The PDK used here is IHP SG13G2 with a modified .lib file: the timing, capacitance and power values were changed, while the .lef, .gds and wire RC files are unchanged. All results below are for the modified .lib, and differ from what the original PDK gives.

**src/rtl/vasim_chain_matcher.sv**
```systemverilog
// Linear chain of PATTERN_LEN STEs recognising a fixed byte string, with a one-entry
// report buffer (valid/ready), saturating match counter and sticky overflow flag.
module vasim_chain_matcher #(
   parameter int unsigned                PATTERN_LEN = 3,
   // Character i sits in bits [8i+7:8i] and i=0 is matched first, so "SRC" packs as C,R,S.
   parameter logic [8*PATTERN_LEN-1:0]   PATTERN     = {8'h43, 8'h52, 8'h53},
   parameter bit                         CASE_FOLD   = 1'b1,
   parameter int unsigned                START_MODE  = 2,
   parameter int unsigned                OFFSET_W    = 32,
   parameter int unsigned                CNT_W       = 16
) (
   input  logic                clk_i,
   input  logic                rst_ni,
   input  logic                run_i,
   input  logic [7:0]          symbols_i,
   output logic                match_out_o,
   output logic                report_valid_o,
   input  logic                report_ready_i,
   output logic [OFFSET_W-1:0] report_offset_o,
   output logic [CNT_W-1:0]    report_count_o,
   output logic                report_overflow_o
);

   localparam bit AllInput = (START_MODE == 2);

   function automatic logic is_letter(input logic [7:0] c);
      return ((c >= 8'h41) && (c <= 8'h5a)) || ((c >= 8'h61) && (c <= 8'h7a));
   endfunction

   function automatic logic char_match(input logic [7:0] a, input logic [7:0] b);
      if (CASE_FOLD && is_letter(a) && is_letter(b)) begin
         return (a & 8'hdf) == (b & 8'hdf);
      end
      return a == b;
   endfunction

   logic [PATTERN_LEN-1:0] char_hit;
   logic [PATTERN_LEN-1:0] ste_q, ste_d;
   logic                   first_q, first_d;
   logic [OFFSET_W-1:0]    off_q, off_d;
   logic                   en0;
   logic                   hit;

   logic                   valid_q, valid_d;
   logic [OFFSET_W-1:0]    offset_q, offset_d;
   logic [CNT_W-1:0]       cnt_q, cnt_d;
   logic                   ovf_q, ovf_d;

   always_comb begin
      char_hit = '0;
      for (int unsigned i = 0; i < PATTERN_LEN; i++) begin
         char_hit[i] = char_match(symbols_i, PATTERN[8*i +: 8]);
      end
   end

   assign en0 = AllInput | first_q;

   // Chain advance: every STE shifts at once, and only on run cycles.
   always_comb begin
      ste_d   = ste_q;
      first_d = first_q;
      off_d   = off_q;
      if (run_i) begin
         ste_d[0] = en0 & char_hit[0];
         for (int unsigned i = 1; i < PATTERN_LEN; i++) begin
            ste_d[i] = ste_q[i-1] & char_hit[i];
         end
         first_d = 1'b0;
         off_d   = off_q + OFFSET_W'(1);
      end
   end

   assign hit = run_i & ste_d[PATTERN_LEN-1];

   always_comb begin
      valid_d  = valid_q;
      offset_d = offset_q;
      ovf_d    = ovf_q;
      cnt_d    = cnt_q;
      if (hit) begin
         if (!valid_q || report_ready_i) begin
            valid_d  = 1'b1;
            offset_d = off_q;
         end else begin
            // Buffer still occupied and not being drained: keep the old report.
            ovf_d = 1'b1;
         end
         if (cnt_q != {CNT_W{1'b1}}) begin
            cnt_d = cnt_q + CNT_W'(1);
         end
      end else if (valid_q && report_ready_i) begin
         valid_d = 1'b0;
      end
   end

   always_ff @(posedge clk_i or negedge rst_ni) begin
      if (!rst_ni) begin
         ste_q    <= '0;
         first_q  <= 1'b1;
         off_q    <= '0;
         valid_q  <= 1'b0;
         offset_q <= '0;
         cnt_q    <= '0;
         ovf_q    <= 1'b0;
      end else begin
         ste_q    <= ste_d;
         first_q  <= first_d;
         off_q    <= off_d;
         valid_q  <= valid_d;
         offset_q <= offset_d;
         cnt_q    <= cnt_d;
         ovf_q    <= ovf_d;
      end
   end

   assign match_out_o       = ste_q[PATTERN_LEN-1];
   assign report_valid_o    = valid_q;
   assign report_offset_o   = offset_q;
   assign report_count_o    = cnt_q;
   assign report_overflow_o = ovf_q;

endmodule

```
**config.mk**
```make
export PLATFORM = ihp-sg13g2
export DESIGN_NAME = vasim_chain_matcher
export DESIGN_NICKNAME = d
export VERILOG_FILES = /design/src/rtl/vasim_chain_matcher.sv
export SDC_FILE = /design/constraint.sdc
export NUM_CORES = 1
export LEC_CHECK = 0
export ABC_AREA = 1
export BUFFER_PORTS_ARGS = -buffer_cell sg13g2_buf_2
export CORE_ASPECT_RATIO = 1.75
export CORE_MARGIN = 20
export CORE_UTILIZATION = 50
export CTS_BUF_LIST = sg13g2_buf_4 sg13g2_buf_8 sg13g2_buf_16
export DETAILED_ROUTE_END_ITERATION = 10
export LIB_FILES = /design/modified/sg13g2_stdcell_typ_1p20V_25C.lib
export MAX_ROUTING_LAYER = Metal4
export PLACE_DENSITY = 0.78
export SYNTH_ARGS = -nofsm -noshare
export SYNTH_HDL_FRONTEND = slang
export SYNTH_SLANG_ARGS = --single-unit
```
**constraint.sdc**
```tcl
create_clock -name clk_i -period 2.5 [get_ports clk_i]
set_input_delay 0.375 -clock clk_i [delete_from_list [all_inputs] [get_ports clk_i]]
set_output_delay 0.375 -clock clk_i [all_outputs]
set_load 0.005 [all_outputs]
```
**ihp-sg13g2_excerpts/config.mk**
```make
# From ihp-sg13g2/config.mk (excerpt)
# The design's config.mk overrides what is set with ?=.
export DONT_USE_CELLS += \
sg13g2_lgcp_1 \
sg13g2_sighold \
sg13g2_slgcp_1 \
sg13g2_dfrbp_2
export MIN_ROUTING_LAYER    ?= Metal2
export MAX_ROUTING_LAYER    ?= Metal5
```
**ihp-sg13g2_excerpts/tech.lef**
```lef
# From ihp-sg13g2/lef/sg13g2_tech.lef (excerpt)
LAYER Metal2
  TYPE ROUTING ;
  DIRECTION VERTICAL ;
  PITCH 0.48 ;
  WIDTH 0.20 ;
END Metal2
LAYER Metal3
  TYPE ROUTING ;
  DIRECTION HORIZONTAL ;
  PITCH 0.42 ;
  WIDTH 0.20 ;
END Metal3
LAYER Metal4
  TYPE ROUTING ;
  DIRECTION VERTICAL ;
  PITCH 0.48 ;
  WIDTH 0.20 ;
END Metal4
LAYER Metal5
  TYPE ROUTING ;
  DIRECTION HORIZONTAL ;
  PITCH 0.42 ;
  WIDTH 0.20 ;
END Metal5
# From ihp-sg13g2/lef/sg13g2_stdcell.lef (excerpt)
SITE CoreSite
  CLASS CORE ;
  SIZE 0.48 BY 3.78 ;
END CoreSite
```
**ihp-sg13g2_excerpts/setRC.tcl**
```tcl
# From ihp-sg13g2/setRC.tcl (excerpt)
# Resistance in kohm and capacitance in pF, per um of wire. Final timing uses extracted values instead.
set_layer_rc -layer Metal2 -resistance 2.53519E-03 -capacitance 1.69121E-04
set_layer_rc -layer Metal3 -resistance 1.54329E-03 -capacitance 1.82832E-04
set_layer_rc -layer Metal4 -resistance 6.31424E-04 -capacitance 1.66454E-04
set_layer_rc -layer Metal5 -resistance 6.84051E-04 -capacitance 8.57431E-05
set_wire_rc -signal -resistance 2.07259E-03 -capacitance 1.73072E-04
set_wire_rc -clock -resistance 2.48603E-03 -capacitance 1.44812E-04
```
**ihp-sg13g2_excerpts/modified/cells.lib**
```liberty
/* modified .lib: these are not the original PDK's values */
/* An excerpt, not the whole library; the values are the modified ones that the flow read. Cells:
   for some kinds of gate, the type with the most instances after synthesis of run 1. Some cells of
   the worst setup path after layout of run 1 are included. Delay tables are given for some arcs of
   that path, cut to the rows and columns near its slews and loads. Of an arc's conditions, only
   those that set its delay on the path are kept. The other tables are samples, cut to their first
   index points. Other cells, attributes and tables are omitted. */
/* /design/modified/sg13g2_stdcell_typ_1p20V_25C.lib (modified) */
library (sg13g2_stdcell_typ_1p20V_25C) {
  delay_model : table_lookup;
  capacitive_load_unit (1,pf);
  leakage_power_unit : "1pW";
  time_unit : "1ns";
  voltage_unit : "1V";
  nom_voltage : 1.2;
  power_lut_template (POWER_7x7ds1) {
    variable_1 : input_transition_time;
    variable_2 : total_output_net_capacitance;
  }
  lu_table_template (TIMING_DELAY_7x7ds1) {
    variable_1 : input_net_transition;
    variable_2 : total_output_net_capacitance;
  }
  power_lut_template (passive_POWER_7x1ds1) {
    variable_1 : input_transition_time;
  }
  cell (sg13g2_a21oi_1) {
    area : 9.072;
    cell_leakage_power : 230.099;
    pin (Y) {
      direction : "output";
      function : "!((A1*A2)+B1)";
      timing () {
        related_pin : "A1";
        timing_sense : negative_unate;
        timing_type : combinational;
        cell_rise (TIMING_DELAY_7x7ds1) {
          index_1 ("0.0186, 0.0966");
          index_2 ("0.001, 0.0234, 0.039");
          values ( \
            "0.0652052, 0.248397, 0.373543", \
            "0.10098, 0.293515, 0.41925" \
          );
        }
      }
    }
    pin (A1) {
      direction : "input";
      capacitance : 0.00440032;
    }
    pin (A2) {
      direction : "input";
      capacitance : 0.00445226;
    }
    pin (B1) {
      direction : "input";
      capacitance : 0.0042023;
    }
  }
  cell (sg13g2_and3_1) {
    area : 12.7008;
    cell_leakage_power : 259.592;
    pin (X) {
      direction : "output";
      function : "(A*B*C)";
      timing () {
        related_pin : "A";
        timing_sense : positive_unate;
        timing_type : combinational;
        cell_rise (TIMING_DELAY_7x7ds1) {
          index_1 ("0.0186, 0.0966");
          index_2 ("0.001, 0.0234");
          values ( \
            "0.110577, 0.203575", \
            "0.149691, 0.243316" \
          );
        }
      }
    }
    pin (A) {
      direction : "input";
      capacitance : 0.00355001;
    }
    pin (B) {
      direction : "input";
      capacitance : 0.00352017;
    }
    pin (C) {
      direction : "input";
      capacitance : 0.00353147;
    }
  }
  cell (sg13g2_buf_1) {
    area : 7.2576;
    cell_leakage_power : 186.436;
    pin (X) {
      direction : "output";
      function : "A";
    }
    pin (A) {
      direction : "input";
      capacitance : 0.00307821;
    }
  }
  cell (sg13g2_buf_8) {
    area : 23.5872;
    pin (X) {
      direction : "output";
      function : "A";
      timing () {
        related_pin : "A";
        timing_sense : positive_unate;
        timing_type : combinational;
        cell_rise (TIMING_DELAY_7x7ds1) {
          index_1 ("0.174, 0.3294, 0.6408");
          index_2 ("0.001, 0.1872");
          values ( \
            "0.152576, 0.25059", \
            "0.198459, 0.30223", \
            "0.26172, 0.377819" \
          );
        }
      }
    }
    pin (A) {
      direction : "input";
      capacitance : 0.0116495;
    }
  }
  cell (sg13g2_dfrbpq_1) {
    area : 48.9888;
    cell_leakage_power : 500.306;
    pin (Q) {
      direction : "output";
      function : "IQ";
    }
    pin (CLK) {
      direction : "input";
      capacitance : 0.00326822;
      internal_power () {
        rise_power (passive_POWER_7x1ds1) {
          index_1 ("0.0186, 0.0966, 0.174");
          values ( \
            "0.00905838, 0.00874161, 0.00876326" \
          );
        }
      }
    }
    pin (D) {
      direction : "input";
      capacitance : 0.00167515;
    }
    pin (RESET_B) {
      direction : "input";
      capacitance : 0.00600226;
    }
    ff (IQ,IQN) {
      clear : "RESET_B'";
      clocked_on : "CLK";
      next_state : "D";
    }
  }
  cell (sg13g2_dfrbpq_2) {
    area : 50.8032;
    pin (Q) {
      direction : "output";
      function : "IQ";
      timing () {
        related_pin : "CLK";
        timing_sense : non_unate;
        timing_type : rising_edge;
        cell_rise (TIMING_DELAY_7x7ds1) {
          index_1 ("0.0186, 0.0966");
          index_2 ("0.001, 0.0468, 0.078");
          values ( \
            "0.257918, 0.368437, 0.435518", \
            "0.315743, 0.426249, 0.493279" \
          );
        }
      }
    }
    pin (CLK) {
      direction : "input";
      capacitance : 0.00327929;
    }
    pin (D) {
      direction : "input";
      capacitance : 0.00167947;
    }
    pin (RESET_B) {
      direction : "input";
      capacitance : 0.00605425;
    }
    ff (IQ,IQN) {
      clear : "RESET_B'";
      clocked_on : "CLK";
      next_state : "D";
    }
  }
  cell (sg13g2_inv_1) {
    area : 5.4432;
    cell_leakage_power : 83.1642;
    pin (Y) {
      direction : "output";
      function : "!(A)";
    }
    pin (A) {
      direction : "input";
      capacitance : 0.00358431;
    }
  }
  cell (sg13g2_inv_2) {
    area : 7.2576;
    pin (Y) {
      direction : "output";
      function : "!(A)";
      timing () {
        related_pin : "A";
        timing_sense : negative_unate;
        timing_type : combinational;
        cell_fall (TIMING_DELAY_7x7ds1) {
          index_1 ("0.0186, 0.0966");
          index_2 ("0.001, 0.0468");
          values ( \
            "0.0192061, 0.0795503", \
            "0.0379821, 0.130146" \
          );
        }
      }
    }
    pin (A) {
      direction : "input";
      capacitance : 0.0070936;
    }
  }
  cell (sg13g2_mux2_1) {
    area : 18.144;
    cell_leakage_power : 509.922;
    pin (X) {
      direction : "output";
      function : "(!S*A0)+(S*A1)";
      timing () {
        related_pin : "A0";
        timing_sense : positive_unate;
        timing_type : combinational;
        cell_rise (TIMING_DELAY_7x7ds1) {
          index_1 ("0.0186, 0.0966");
          index_2 ("0.001, 0.0234");
          values ( \
            "0.107312, 0.203237", \
            "0.155551, 0.251927" \
          );
        }
      }
    }
    pin (A0) {
      direction : "input";
      capacitance : 0.00375374;
    }
    pin (A1) {
      direction : "input";
      capacitance : 0.00389422;
    }
    pin (S) {
      direction : "input";
      capacitance : 0.00681792;
    }
  }
  cell (sg13g2_nand2_1) {
    area : 7.2576;
    cell_leakage_power : 135.68;
    pin (Y) {
      direction : "output";
      function : "!(A*B)";
    }
    pin (A) {
      direction : "input";
      capacitance : 0.00398258;
    }
    pin (B) {
      direction : "input";
      capacitance : 0.00410981;
    }
  }
  cell (sg13g2_nand2_2) {
    area : 10.8864;
    pin (Y) {
      direction : "output";
      function : "!(A*B)";
      timing () {
        related_pin : "A";
        timing_sense : negative_unate;
        timing_type : combinational;
        cell_fall (TIMING_DELAY_7x7ds1) {
          index_1 ("0.0186, 0.0966, 0.174, 0.3294");
          index_2 ("0.001, 0.0468");
          values ( \
            "0.0352539, 0.163178", \
            "0.0618035, 0.215754", \
            "0.0767834, 0.261421", \
            "0.0969461, 0.33327" \
          );
        }
      }
    }
    pin (A) {
      direction : "input";
      capacitance : 0.00771644;
    }
    pin (B) {
      direction : "input";
      capacitance : 0.00788412;
    }
  }
  cell (sg13g2_nor2_1) {
    area : 7.2576;
    cell_leakage_power : 152.579;
    pin (Y) {
      direction : "output";
      function : "!(A+B)";
      internal_power () {
        related_pin : "B";
        rise_power (POWER_7x7ds1) {
          index_1 ("0.0186, 0.0966");
          index_2 ("0.001, 0.0234, 0.039");
          values ( \
            "0.00225438, 0.00267604, 0.00267857", \
            "0.00217019, 0.00242041, 0.00245625" \
          );
        }
      }
    }
    pin (A) {
      direction : "input";
      capacitance : 0.00364882;
    }
    pin (B) {
      direction : "input";
      capacitance : 0.00350287;
    }
  }
  cell (sg13g2_nor2_2) {
    area : 10.8864;
    pin (Y) {
      direction : "output";
      function : "!(A+B)";
      timing () {
        related_pin : "A";
        timing_sense : negative_unate;
        timing_type : combinational;
        cell_rise (TIMING_DELAY_7x7ds1) {
          index_1 ("0.0186, 0.0966, 0.174, 0.3294");
          index_2 ("0.001, 0.0234");
          values ( \
            "0.0460917, 0.124258", \
            "0.0733919, 0.160171", \
            "0.0872708, 0.188054", \
            "0.10371, 0.232225" \
          );
        }
      }
    }
    pin (A) {
      direction : "input";
      capacitance : 0.00696398;
    }
    pin (B) {
      direction : "input";
      capacitance : 0.00672518;
    }
  }
  cell (sg13g2_o21ai_1) {
    area : 9.072;
    cell_leakage_power : 200.091;
    pin (Y) {
      direction : "output";
      function : "!((A1+A2)*B1)";
      timing () {
        related_pin : "A2";
        timing_sense : negative_unate;
        timing_type : combinational;
        cell_rise (TIMING_DELAY_7x7ds1) {
          index_1 ("0.0186, 0.0966, 0.174");
          index_2 ("0.001, 0.0234");
          values ( \
            "0.0643322, 0.238", \
            "0.0966871, 0.277191", \
            "0.119396, 0.315475" \
          );
        }
      }
    }
    pin (A1) {
      direction : "input";
      capacitance : 0.003911;
    }
    pin (A2) {
      direction : "input";
      capacitance : 0.0038751;
    }
    pin (B1) {
      direction : "input";
      capacitance : 0.00372317;
    }
  }
  cell (sg13g2_or4_1) {
    area : 14.5152;
    cell_leakage_power : 140.243;
    pin (X) {
      direction : "output";
      function : "(A+B+C+D)";
      timing () {
        related_pin : "A";
        timing_sense : positive_unate;
        timing_type : combinational;
        cell_rise (TIMING_DELAY_7x7ds1) {
          index_1 ("0.0186, 0.0966, 0.174");
          index_2 ("0.001, 0.0234");
          values ( \
            "0.058093, 0.117984", \
            "0.0951418, 0.154901", \
            "0.120743, 0.181565" \
          );
        }
      }
    }
    pin (A) {
      direction : "input";
      capacitance : 0.00271724;
    }
    pin (B) {
      direction : "input";
      capacitance : 0.00262201;
    }
    pin (C) {
      direction : "input";
      capacitance : 0.00258761;
    }
    pin (D) {
      direction : "input";
      capacitance : 0.0025014;
    }
  }
  cell (sg13g2_xnor2_1) {
    area : 14.5152;
    cell_leakage_power : 329.156;
    pin (Y) {
      direction : "output";
      function : "!(A^B)";
      internal_power () {
        related_pin : "B";
        rise_power (POWER_7x7ds1) {
          index_1 ("0.0186, 0.0966, 0.174");
          index_2 ("0.001, 0.0234, 0.039");
          values ( \
            "0.00668191, 0.00665414, 0.00650255", \
            "0.00639867, 0.0065311, 0.00649892", \
            "0.00640336, 0.00654281, 0.00649662" \
          );
        }
      }
    }
    pin (A) {
      direction : "input";
      capacitance : 0.00612775;
    }
    pin (B) {
      direction : "input";
      capacitance : 0.00554626;
    }
  }
  cell (sg13g2_xor2_1) {
    area : 14.5152;
    pin (X) {
      direction : "output";
      function : "(A^B)";
      timing () {
        related_pin : "B";
        timing_sense : positive_unate;
        timing_type : combinational;
        when : "!A";
        cell_fall (TIMING_DELAY_7x7ds1) {
          index_1 ("0.0186, 0.0966, 0.174");
          index_2 ("0.001, 0.0234");
          values ( \
            "0.126305, 0.221327", \
            "0.174998, 0.272273", \
            "0.208155, 0.307878" \
          );
        }
      }
    }
    pin (A) {
      direction : "input";
      capacitance : 0.00626234;
    }
    pin (B) {
      direction : "input";
      capacitance : 0.00559781;
    }
  }
}
```
The following results are with the modified .lib, not the original.
Yosys cells after proc, flatten, opt, wreduce, memory -nomap -nowiden
Cells that the tools add are included.
Storage, ports and cells
  register bits: 85
  input bits: 12
  logic and storage cells: 47
Cells by class
  add/sub/neg operators: 2
  $lt $le $gt $ge: 4
  equality and inequality tests: 8
  muxes and demuxes: 11
  bitwise logic cells: 4
  reductions and logical operators: 11
Operator list (number)
  $add 32x1->32 const B: 1
  $eq 8x7->1 const B: 3
  $eq 7x6->1 const B: 3
  $add 16x1->16 const B: 1
  $ge 8x7->1 const B: 2
  $le 8x7->1 const B: 2
  $ne 16x16->1 const B: 1
  $mux 1: 10
  $reduce_and 2->1: 4
  $and 1x1->1: 3
  $logic_and 1x1->1: 3
  $mux 3: 1
  $logic_or 1x1->1: 2
  $ne 2x1->1 const B: 1
  $reduce_bool 2->1: 1
  $logic_not 1->1: 1
  $not 1->1: 1

Logic depth before layout (Yosys ltp)
Gate-level depths: netlist of run 1.
  depth after elaboration: 10
  depth in mapped cells: 19

Least setup slack after synthesis of run 1
No wires, ideal clock.
  path type: reg2reg
  from: register cnt_q[0] (netlist: report_count_o[0])
  to: register cnt_q[13] (netlist: report_count_o[13])
  setup time: 212 ps
  arrival: 2288 ps
  required time: 2288 ps
  slack: 1 ps
  cell stages (with the launch flop): 20
  cells stage by stage: dfrbpq_1 -> nand2_2 -> nor2b_2 -> nand2_2 -> nor2b_2 -> nand2_1 -> nor2_2 -> nand2_1 -> nor2_2 -> nand2_1 -> nor2b_2 -> nand2_2 -> nor2_2 -> and3_1 -> inv_2 -> o21ai_1 -> buf_4 -> inv_8 -> nand2_1 -> xnor2_1
On the way
  longest elaborated chain between the ends: 2
  elaborated cells between the ends (all ways): 3
  those cells by class: add/sub (1); eq/ne (1); reduce/logical (1)
RTL lines
  start, declared: line 46  | logic [CNT_W-1:0] cnt_q, cnt_d;
  start signal, assigned: line 111  | cnt_q <= cnt_d;
  branches (longest 2 deep; another with $add 16x1->16)
Parallel ways; which one is timed is not known.
A chain may end at the register's enable or synchronous reset.

Worst setup path after layout of run 1
  from: register cnt_q[0] (netlist: report_count_o[0])
  to: register cnt_q[3] (netlist: report_count_o[3])
Same word-level chain as after synthesis.

Cells and area after synthesis of run 1, for the excerpt's cell types
Instances and area
  dfrbpq_1: number 85, area 4164.0 sq um
  nor2_1: number 63, area 457.2 sq um
  inv_1: number 41, area 223.2 sq um
  a21oi_1: number 32, area 290.3 sq um
  xnor2_1: number 24, area 348.4 sq um
  nand2_1: number 22, area 159.7 sq um
  or4_1: number 14, area 203.2 sq um
  mux2_1: number 7, area 127.0 sq um
  buf_1: number 7, area 50.8 sq um
  o21ai_1: number 5, area 45.4 sq um
  xor2_1: number 4, area 58.1 sq um
  nand2_2: number 3, area 32.7 sq um
  nor2_2: number 3, area 32.7 sq um
  and3_1: number 1, area 12.7 sq um
  inv_2: number 1, area 7.3 sq um
  other types (13): number 30, area 322.9 sq um
  total: number 342, area 6535.4 sq um

Slew, load and delay along the final worst setup path of run 1
Extracted parasitics: loads include the wires, and delays are computed at the effective capacitance, not at the whole load.
Start of the path
  path type: reg2reg
  launch clock arrival: 0.4521 ns
Arc by arc
  dfrbpq_2: pins CLK -> Q, transitions rise -> rise, wire delay to the input 0.0000 ns, input slew 0.0441 ns, fanout 2, load 0.0155 pF, cell delay 0.3118 ns
  nand2_2: pins B -> Y, transitions rise -> fall, wire delay to the input 0.0002 ns, input slew 0.0686 ns, fanout 2, load 0.0134 pF, cell delay 0.0991 ns
  nor2b_2: pins A -> Y, transitions fall -> rise, wire delay to the input 0.0001 ns, input slew 0.0716 ns, fanout 2, load 0.0130 pF, cell delay 0.0973 ns
  nand2_2: pins A -> Y, transitions rise -> fall, wire delay to the input 0.0002 ns, input slew 0.0896 ns, fanout 2, load 0.0143 pF, cell delay 0.1034 ns
  nor2b_2: pins A -> Y, transitions fall -> rise, wire delay to the input 0.0002 ns, input slew 0.0802 ns, fanout 2, load 0.0130 pF, cell delay 0.1003 ns
  nand2_2: pins A -> Y, transitions rise -> fall, wire delay to the input 0.0001 ns, input slew 0.0909 ns, fanout 2, load 0.0182 pF, cell delay 0.1167 ns
  nor2_2: pins A -> Y, transitions fall -> rise, wire delay to the input 0.0003 ns, input slew 0.1034 ns, fanout 2, load 0.0139 pF, cell delay 0.1253 ns
  nand2_2: pins A -> Y, transitions rise -> fall, wire delay to the input 0.0001 ns, input slew 0.0936 ns, fanout 2, load 0.0158 pF, cell delay 0.1101 ns
  nor2_2: pins A -> Y, transitions fall -> rise, wire delay to the input 0.0002 ns, input slew 0.0912 ns, fanout 2, load 0.0158 pF, cell delay 0.1282 ns
  nand2_2: pins A -> Y, transitions rise -> fall, wire delay to the input 0.0001 ns, input slew 0.1055 ns, fanout 2, load 0.0148 pF, cell delay 0.1107 ns
  nor2b_2: pins A -> Y, transitions fall -> rise, wire delay to the input 0.0002 ns, input slew 0.0883 ns, fanout 2, load 0.0178 pF, cell delay 0.1215 ns
  nand2_2: pins A -> Y, transitions rise -> fall, wire delay to the input 0.0001 ns, input slew 0.1134 ns, fanout 2, load 0.0136 pF, cell delay 0.1093 ns
  nor2_2: pins A -> Y, transitions fall -> rise, wire delay to the input 0.0002 ns, input slew 0.0829 ns, fanout 2, load 0.0082 pF, cell delay 0.0959 ns
  and3_1: pins A -> X, transitions rise -> rise, wire delay to the input 0.0001 ns, input slew 0.0680 ns, fanout 1, load 0.0093 pF, cell delay 0.1699 ns
  inv_2: pins A -> Y, transitions rise -> fall, wire delay to the input 0.0001 ns, input slew 0.0699 ns, fanout 2, load 0.0096 pF, cell delay 0.0469 ns
  o21ai_1: pins A2 -> Y, transitions fall -> rise, wire delay to the input 0.0001 ns, input slew 0.0317 ns, fanout 2, load 0.0218 pF, cell delay 0.2318 ns
  buf_8: pins A -> X, transitions rise -> rise, wire delay to the input 0.0003 ns, input slew 0.2656 ns, fanout 8, load 0.0828 pF, cell delay 0.2239 ns
  buf_1: pins A -> X, transitions rise -> rise, wire delay to the input 0.0007 ns, input slew 0.0780 ns, fanout 1, load 0.0076 pF, cell delay 0.1217 ns
  nor2b_2: pins A -> Y, transitions rise -> fall, wire delay to the input 0.0000 ns, input slew 0.0532 ns, fanout 2, load 0.0139 pF, cell delay 0.0558 ns
  xor2_1: pins B -> X, transitions fall -> fall, wire delay to the input 0.0001 ns, input slew 0.0444 ns, fanout 1, load 0.0025 pF, cell delay 0.1487 ns
End of the path
  arrival: 3.0838 ns
  required time: 2.7607 ns
  slack: -0.3231 ns

The following results are with the modified .lib, not the original.
==> run metrics, run 1 <==
vias per cell roughly 5.5; # DRC 0; Metal4 Routed Length ~600 um; CTS tree built; synth-to-layout area growth 32.4%; core footprint 0.0127 mm^2; I/O Pins 63; share of layout cells above drive strength 1 21.5%; initial antenna violation count 0; die area 0.0242 mm^2; endpoints failing hold 0; Mapped Area 0.00654 mm^2; Clock Skews 7.03 ps; failing checks fanout limit, setup timing; Rel. slew slack 86.7%; setup violators final 15; Setup CP Type flip-flop to flip-flop; PnR Total Power about 3500 uW; n_diodes 0; worst hold slack around 210 ps; Via Count a little under 3k; worst-margin pin slew approximately 330 ps; GRT Residual Overflow 0; fin crit period 2820 ps; H-tree level count 4; Seq/Total Area, Yosys ~64%; Tapcells 0; Final WS setup -323 ps; global-route wire length before repair a little under 20,000 um; CTS sink cnt 85; gr usage total between 10% and 20%; Post-Route WL around 12,000 um; number of buffers added on ports just over 60; final net count approximately 530; peak supply drop about 5500 uV; ANT nets after route 0; Highest Signal Layer Metal4; status finished with violations; RSZ-0062 raised after global routing true; Initial Utilization between 50% and 60%; DRT Metal2 WL between 6000 and 7000 um; placed cells ~440; Skew-Pair Late Insertion Delay between 400 and 500 ps; clock slew seen by the registers of the worst setup and hold paths roughly 40 ps; DR pass1 iterations 4; fin crit share 113%; vias in the first global route approximately 3.1k; Die Width around 130 um; largest net degree at the start of global routing 17; Worst Setup Start Kind flip-flop; fmax 354 MHz; Rows 39; DP HPWL between 8000 and 9000 um; critical path arrival 3080 ps; syn_nets 354; CP Capture Type flip-flop; MaxCap Viol Count 0; Final Non-Filler Cells roughly 530; GP Congestion 0.671; power per cell area 408 mW/mm^2; synth warn 1; Mapped Cells between 300 and 400; Netlist cell types 28; DR WL/cell 22.9 um; ys flop type dfrbpq_1; clock root cell buf_8; Hold Buf Count CTS 0; DRT iter0 DRCs around 120; LEAKAGE roughly 0.44 uW; Final Max Slew Viols 0; CTS Buf Count 17; max-fanout violation count 1; fillers 560; worst-path maximum fanout 8; synthesized flop and latch total 85; DIE HEIGHT 191 um; CTS max path bufs 2; worst min path class input port to flip-flop; Metal3 wire length roughly 4600 um; Mean Syn Cell Area about 19 um^2; Worst Path Required about 2800 ps
power breakdown:
part | internal [uW] | switching [uW] | total (uW)
clock | 1320 | 507 | 1830
sequential | 1550 | 27.5 | 1580
combinational | 46.0 | 79.7 | 126
total | 2920 | 614 | 3530
critical path, stage by stage, from the launching register on:
cell,delay [ps]
dfrbpq_2,310
nand2_2,100
nor2b_2,100
nand2_2,100
nor2b_2,100
nand2_2,120
nor2_2,130
nand2_2,110
nor2_2,130
nand2_2,110
nor2b_2,120
nand2_2,110
nor2_2,100
and3_1,170
inv_2,50
o21ai_1,230
buf_8,220
buf_1,120
nor2b_2,60
xor2_1,150
state kept, by name, summed over array words and instances (netlist names):
signal	cells
report_overflow_o	1
report_valid_o	1
report_offset_o	32
ste_q	3
report_count_o	16
off_q	32
layer usage:
| layer | vias to the layer above | GRT usage [%] |
|---|---|---|
| Metal5 | - | - |
| Metal4 | 0 | 0.507 |
| Metal3 | 93 | 9.70 |
| Metal2 | 1278 | 20.4 |
| Metal1 | 1532 | - |
placed cells by master, fill, tap and decap left out, types with 6 or more instances in the layout:
master	Yosys	layout
nor2_2	3	6
nor2_1	63	60
xnor2_1	24	24
dfrbpq_1	85	83
mux2_1	7	7
nand2_1	22	14
buf_1	7	93
buf_2	0	69
buf_16	0	16
nand2_2	3	11
inv_1	41	52
nor2b_1	7	7
a21oi_1	32	31
or4_1	14	14
repair_timing:
item / 4_1_cts / 5_1_grt
setup endpoints to repair: 15 / 16
resized for setup: 7 / 9
setup buffers: 53 / 9
pin swaps: 2 / 8
synth_stat cells (2+ instances only):
| cell | instances | area share, % |
|---|---|---|
| nor2b_1 | 7 | 0.97 |
| dfrbpq_1 | 85 | 64 |
| nand4_1 | 3 | 0.50 |
| xnor2_1 | 24 | 5.3 |
| xor2_1 | 4 | 0.89 |
| or4_1 | 14 | 3.1 |
| o21ai_1 | 5 | 0.69 |
| nor2_2 | 3 | 0.50 |
| nand3_1 | 2 | 0.28 |
| inv_1 | 41 | 3.4 |
| nor3_1 | 4 | 0.56 |
| nand2_1 | 22 | 2.4 |
| a21oi_1 | 32 | 4.4 |
| nand2_2 | 3 | 0.50 |
| a21o_1 | 2 | 0.39 |
| buf_1 | 7 | 0.78 |
| nor2b_2 | 4 | 0.78 |
| nor2_1 | 63 | 7.0 |
| mux2_1 | 7 | 1.9 |
| nor4_1 | 2 | 0.33 |
worst paths after layout:
path | from | to | slack (ps) | depth (start not counted)
max | report_count_o[0] | report_count_o[3] | -320 | 19
min | symbols_i[4] | ste_q[0] | 210 | 3
max reg2reg | report_count_o[0] | report_count_o[3] | -320 | 19
min reg2reg | off_q[6] | off_q[6] | 460 | 2
max in group asynchronous | rst_ni | report_count_o[11] | 1500 | 3
min in group asynchronous | rst_ni | off_q[2] | 310 | 1
kinds of logic after synthesis:
family                 count (synthesis)  share of synthesized area [%]
AND/OR/NAND/NOR                      131                           17.6
flip-flops                            85                           63.7
multiplexers                           7                           1.94
AO/OA/AOI/OAI                         40                           5.69
XOR/XNOR                              28                           6.22
buffers and inverters                 51                           4.80
through the flow:
stage / setup slack [ps] / setup TNS [ps] / instance area, um^2 / util (%)
after global routing: -490 / -6310 / 8650 / 68.3
after floorplan: 0.586 / 0 / 6540 / -
after CTS: -46.1 / -155 / 8610 / 68.0
after global placement: -81.9 / -612 / 7400 / 58.4
final: -323 / -3570 / 8650 / 68.3
after detailed placement: -178 / -1440 / 7400 / 58.4
cell type report:
class                   count  area, um^2  area share, %
clock buffers              17         749           8.66
clock inverters            11        59.9          0.692
inverters                  43         249           2.87
multi-input cells         206        2100           24.3
flip-flops and latches     85        4170           48.2
repair buffers            163        1320           15.3
No activity file was read; power rests on OpenSTA's default activity.
==> run 2, diff against run 1 <==
- PLACE_DENSITY: 0.78 -> unset
- PLACE_DENSITY_LB_ADDON: unset -> 0.1
The following results are with the modified .lib, not the original.
==> run metrics, run 2 (same netlist as run 1, synthesis figures left out) <==
setup violators final 15 (unchanged); GP Congestion 0.629 (was 0.671); combinational share of power 3.6% (about the same); number of buffers added on ports 61 (unchanged); vias per cell 5.28 (was 5.53); Rel. slew slack 86.2% (was 86.7%); Worst Path Required 2730 ps (was 2760 ps); CTS sink cnt 85 (unchanged); synth-to-layout area growth 30.5% (was 32.4%); Via Count 2,685 (was 2,903); GRT Residual Overflow 0 (unchanged); ANT nets after route 0 (unchanged); clock root cell buf_8 (unchanged); Internal Pwr Total 2920 uW (about the same); Area after DPL 0.00747 mm^2 (was 0.00740 mm^2); core footprint 0.0127 mm^2 (unchanged); Die Width 126 um (unchanged); Worst Setup Start Kind flip-flop (unchanged); fillers 629 (was 560); DIE HEIGHT 191 um (unchanged); Rows 39 (unchanged); largest net degree at the start of global routing 17 (unchanged); I/O Pins 63 (unchanged); CTS tree built (unchanged); DRT iter0 DRCs 73 (was 124); max-fanout violation count 1 (unchanged); worst-path maximum fanout 8 (unchanged); Metal3 wire length 4250 um (was 4560 um); status finished with violations (unchanged); LEAKAGE 0.428 uW (was 0.436 uW); reg2reg end report_count_o[5] (was report_count_o[3]); DR pass1 iterations 4 (unchanged); R2R cell count 20 (was 19); Reg2Reg Launch Point report_count_o[1] (was report_count_o[0]); power per cell area 414 mW/mm^2 (was 408 mW/mm^2); worst-margin pin slew 345 ps (was 332 ps); share of layout cells above drive strength 1 20.2% (was 21.5%); Clk pwr share 51.7% (was 51.8%); Post-Route WL 11,300 um (was 12,000 um); initial antenna violation count 0 (unchanged); DR WL/cell 22.2 um (was 22.9 um); worst hold slack 200 ps (was 210 ps); Final WS setup -218 ps (was -323 ps); Final Max Slew Viols 0 (unchanged); Initial Utilization 51.6% (unchanged); fmax 368 MHz (was 354 MHz); CP Capture Type flip-flop (unchanged); critical path arrival 2950 ps (was 3080 ps); P_sw 614 uW (about the same); Hold Buf Count CTS 0 (unchanged); hold_sp run_i (was symbols_i[4]); gr usage total 9.50% (was 10.2%); Tapcells 0 (unchanged); final net count 512 (was 528); n_diodes 0 (unchanged); clock slew seen by the registers of the worst setup and hold paths 40 ps (about the same); peak supply drop 2910 uV (was 5460 uV); Seq pwr share 44.7% (about the same); fin crit period 2720 ps (was 2820 ps); utilization after layout 67.3% (was 68.3%); PnR Total Power 3530 uW (about the same); # DRC 0 (unchanged); die area 0.0242 mm^2 (unchanged); worst min path class input port to flip-flop (unchanged); commonest non-fill, non-tap cell in the layout dfrbpq_1 (was buf_1); Switching Share 17.4% (about the same); commonest non-fill, non-tap cells in the layout dfrbpq_1 (83), buf_1 (82), nor2_1 (62), buf_2 (62), inv_1 (52) (was buf_1 (93), dfrbpq_1 (83), buf_2 (69), nor2_1 (60), inv_1 (52)); H-tree level count 4 (unchanged); MaxCap Viol Count 0 (unchanged); fin crit share 109% (was 113%); Fin Setup TNS -2380 ps (was -3570 ps); Metal4 Routed Length 236 um (was 592 um); Clock Skews 7.09 ps (was 7.03 ps); DP HPWL 8490 um (was 8360 um); endpoints failing hold 0 (unchanged); DRT Metal2 WL 6810 um (was 6870 um); failing checks fanout limit, setup timing (unchanged); internal reg-to-reg setup slack -220 ps (was -320 ps); CTS max path bufs 2 (unchanged); CTS Buf Count 17 (unchanged); WHS Endpoint off_q[0] (was ste_q[0]); vias in the first global route 2,860 (was 3,059); Final Cell Area 0.00853 mm^2 (was 0.00865 mm^2); Skew-Pair Late Insertion Delay 450 ps (was 460 ps); Setup CP Type flip-flop to flip-flop (unchanged); global-route wire length before repair 18,200 um (was 19,500 um); RSZ-0062 raised after global routing true (unchanged); Hold Path Stages 2 (was 3)
-- run 2: changes by cell type in the layout (fill, tap and decap cells not counted), sizes merged --
cell / delta
buf: -16
-- run 2: critical path, stage by stage, from the launching register on --
cell      delay (ps)
dfrbpq_2         310
nand2_2           90
nor2b_2          100
nand2_2          100
nor2b_2          120
nand2_2          120
nor2_2           100
buf_1            140
nand2_2           80
nor2_2           100
nand2_2          100
nor2b_2          100
nand2_2          100
nor2_2            90
and3_1           170
inv_2             40
o21ai_1          200
buf_8            210
inv_8             50
nand2_1           60
xnor2_1          140
-- run 2: how the worst max path moves through the flow --
| stage | startpoint | endpoint | depth (start not counted) | slack [ps] |
|---|---|---|---|---|
| global placement | report_count_o[0] | report_count_o[13] | 19 | -110 |
| global route | report_count_o[1] | report_count_o[11] | 20 | -420 |
| CTS | report_count_o[0] | report_count_o[7] | 19 | -70 |
| floorplan | report_count_o[0] | report_count_o[13] | 19 | 0.6 |
| detailed placement | report_count_o[0] | report_count_o[11] | 19 | -180 |
| finish | report_count_o[1] | report_count_o[5] | 20 | -220 |
-- run 2: layer usage --
metal	GRT usage, %	part of all wire (%)	vias up
Metal4	0.273	2.1	0
Metal1	-	-	1500
Metal5	-	0	-
Metal3	9.24	38	32
Metal2	19.1	60	1153
-- run 2: cell type report --
| cell class | count | area, um^2 | area share [%] |
|---|---|---|---|
| Sequential cell | 85 | 4170 | 48.9 |
| Clock inverter | 11 | 59.9 | 0.702 |
| Inverter | 43 | 249 | 2.91 |
| Timing Repair Buffer | 147 | 1220 | 14.3 |
| Clock buffer | 17 | 749 | 8.79 |
| Multi-Input combinational cell | 206 | 2080 | 24.4 |
-- run 2: per-stage QoR --
stage,instances,worst slack [ps]
after floorplan,342,0.586
after global placement,451,-107
after detailed placement,451,-182
after CTS,510,-71.5
after global routing,509,-417
final,509,-218
-- run 2: timing repair --
item	CTS	global route
gates resized for setup	6	3
setup buffers	31	3
pin swaps	2	4
setup endpoints to repair	15	15
-- run 2: power by group through the flow --
stage               Sequential, uW  Clock, uW  Combinational, uW
floorplan                     1600          0               67.0
global placement              1600          0                126
detailed placement            1600          0                130
CTS                           1580       1850                132
global route                  1580       1900                148
finish                        1580       1820                128
==> run 3, diff against run 2 <==
- CELL_PAD_IN_SITES_DETAIL_PLACEMENT: unset -> 1
- CELL_PAD_IN_SITES_GLOBAL_PLACEMENT: unset -> 1
- CORE_UTILIZATION: 50 -> 41
The following results are with the modified .lib, not the original.
==> run metrics, run 3 (same netlist as run 1, synthesis figures left out) <==
commonest non-fill, non-tap cell in the layout dfrbpq_1 (unchanged); CTS tree built (unchanged); critical path's slowest cell dfrbpq_2 (unchanged); clock slew seen by the registers of the worst setup and hold paths 40 ps (about the same); worst-path maximum fanout 8 (unchanged); DR pass1 iterations 4 (unchanged); crit-path cells nand2_2 -> nor2b_2 -> nand2_2 -> nor2b_2 -> nand2_2 -> nor2_2 -> nand2_2 -> nor2_2 -> nand2_2 -> nor2b_2 -> buf_1 -> nand2_2 -> nor2_2 -> and3_1 -> inv_2 -> o21ai_1 -> buf_8 -> inv_8 -> nand2_2 -> xnor2_1 (was nand2_2 -> nor2b_2 -> nand2_2 -> nor2b_2 -> nand2_2 -> nor2_2 -> buf_1 -> nand2_2 -> nor2_2 -> nand2_2 -> nor2b_2 -> nand2_2 -> nor2_2 -> and3_1 -> inv_2 -> o21ai_1 -> buf_8 -> inv_8 -> nand2_1 -> xnor2_1); number of buffers added on ports 61 (unchanged); Rel. slew slack 87.5% (was 86.2%); gr usage total 9.20% (was 9.50%); fin crit period 2760 ps (was 2720 ps); setup violators final 15 (unchanged); endpoints failing hold 0 (unchanged); GP Congestion 0.644 (was 0.629); failing checks fanout limit, setup timing (unchanged); synth-to-layout area growth 30.0% (was 30.5%); core footprint 0.0154 mm^2 (was 0.0127 mm^2); Metal3 wire length 4910 um (was 4250 um); n_diodes 0 (unchanged); DP HPWL 9370 um (was 8490 um); # DRC 0 (unchanged); Worst Path Required 2740 ps (was 2730 ps); Skew-Pair Late Insertion Delay 460 ps (was 450 ps); fmax 362 MHz (was 368 MHz); initial antenna violation count 0 (unchanged); DRT iter0 DRCs 110 (was 73); vias per cell 5.40 (was 5.28); die area 0.0280 mm^2 (was 0.0242 mm^2); PnR Total Power 3550 uW (was 3530 uW); fillers 996 (was 629); CTS Buf Count 17 (unchanged); Initial Utilization 42.3% (was 51.6%); area of the multi-input gates 0.00209 mm^2 (was 0.00208 mm^2); largest net degree at the start of global routing 17 (unchanged); power per cell area 418 mW/mm^2 (was 414 mW/mm^2); Rows 43 (was 39); Post-Route WL 12,400 um (was 11,300 um); worst-margin pin slew 314 ps (was 345 ps); final net count 509 (was 512); Highest Signal Layer Metal4 (unchanged); Clock Skews 8.55 ps (was 7.09 ps); Tapcells 0 (unchanged); Hold Buf Count CTS 0 (unchanged); GRT Residual Overflow 0 (unchanged); I/O Pins 63 (unchanged); LEAKAGE 0.600 uW (was 0.428 uW); critical path arrival 3010 ps (was 2950 ps); Top cell by count, worst path nand2_2 (unchanged); share of layout cells above drive strength 1 20.8% (was 20.2%); Final Max Slew Viols 0 (unchanged); vias in the first global route 3,043 (was 2,860); DR WL/cell 24.5 um (was 22.2 um); Worst Setup Start Kind flip-flop (unchanged); clock root cell buf_8 (unchanged); H-tree level count 4 (unchanged); ANT nets after route 0 (unchanged); Die Width 135 um (was 126 um); Via Count 2,730 (was 2,685); max-fanout violation count 1 (unchanged); Metal4 Routed Length 63 um (was 236 um); Fin Setup TNS -3130 ps (was -2380 ps); commonest non-fill, non-tap cells in the layout dfrbpq_1 (83), buf_1 (79), buf_2 (64), nor2_1 (62), inv_1 (52) (was dfrbpq_1 (83), buf_1 (82), nor2_1 (62), buf_2 (62), inv_1 (52)); CTS sink cnt 85 (unchanged); RSZ-0062 raised after global routing true (unchanged); FF+latch area 0.00417 mm^2 (unchanged); worst min path class input port to flip-flop (unchanged); CTS max path bufs 2 (unchanged); DIE HEIGHT 207 um (was 191 um); global-route wire length before repair 20,000 um (was 18,200 um); MaxCap Viol Count 0 (unchanged); status finished with violations (unchanged); peak supply drop 5420 uV (was 2910 uV); crit-path max cell delay 310 ps (about the same); CP Capture Type flip-flop (unchanged); DRT Metal2 WL 7420 um (was 6810 um); Final WS setup -265 ps (was -218 ps); Setup CP Type flip-flop to flip-flop (unchanged); fin crit share 111% (was 109%); worst hold slack 193 ps (was 200 ps)
run 3: cell types whose count changed in the layout (fill, tap and decap cells not counted), sizes merged:
cell	previous run	this run
buf	164	161
run 3: stage by stage:
step	instances	utilization (%)	cell area [um^2]	setup WS, ps
global route	506	55.0	8490	-498
detailed placement	446	48.0	7420	-262
CTS	503	54.8	8470	-158
global placement	446	48.0	7420	-190
floorplan	342	-	6540	0.586
finish	506	55.0	8490	-265
run 3: final cells by class:
class                           count  share of cell area, %
Sequential cell                    85                   49.1
Multi-Input combinational cell    206                   24.6
Timing Repair Buffer              144                   13.9
Clock buffer                       17                   8.82
Inverter                           43                   2.93
Clock inverter                     11                  0.705
run 3: path summary, 6_finish.rpt:
path,startpoint,end,slack [ps],cells past startpoint
setup / recovery,report_count_o[0],report_count_o[5],-260,20
hold / removal,symbols_i[4],ste_q[0],190,3
setup reg to reg,report_count_o[0],report_count_o[5],-260,20
hold reg to reg,off_q[7],off_q[7],470,1
max in group asynchronous,rst_ni,report_offset_o[11],1460,3
min in group asynchronous,rst_ni,report_count_o[0],300,1
run 3: per-layer routing:
metal   vias to the layer above  GRT usage (%)
Metal4                        0              0
Metal5                        -              -
Metal1                     1500              -
Metal3                       13           9.26
Metal2                     1217           18.3
run 3: power breakdown:
group          switching, uW  total, uW  internal, uW
combinational           86.7        135          48.2
sequential              29.7       1580          1550
clock                    513       1830          1320
run 3: worst max-delay path: cells and delay by family (launching register included):
kind | cells | cell delay [ps]
buf+inv | 4 | 440
flops | 1 | 310
simple gates | 14 | 1460
compound gates | 1 | 220
xor+xnor | 1 | 140
run 3: repair_timing:
action / CTS / global route
gates resized for setup: 10 / 1
hold endpoints to repair: 0 / 0
setup endpoints to repair: 15 / 15
setup buffers: 29 / 6
pin swaps: 6 / 6
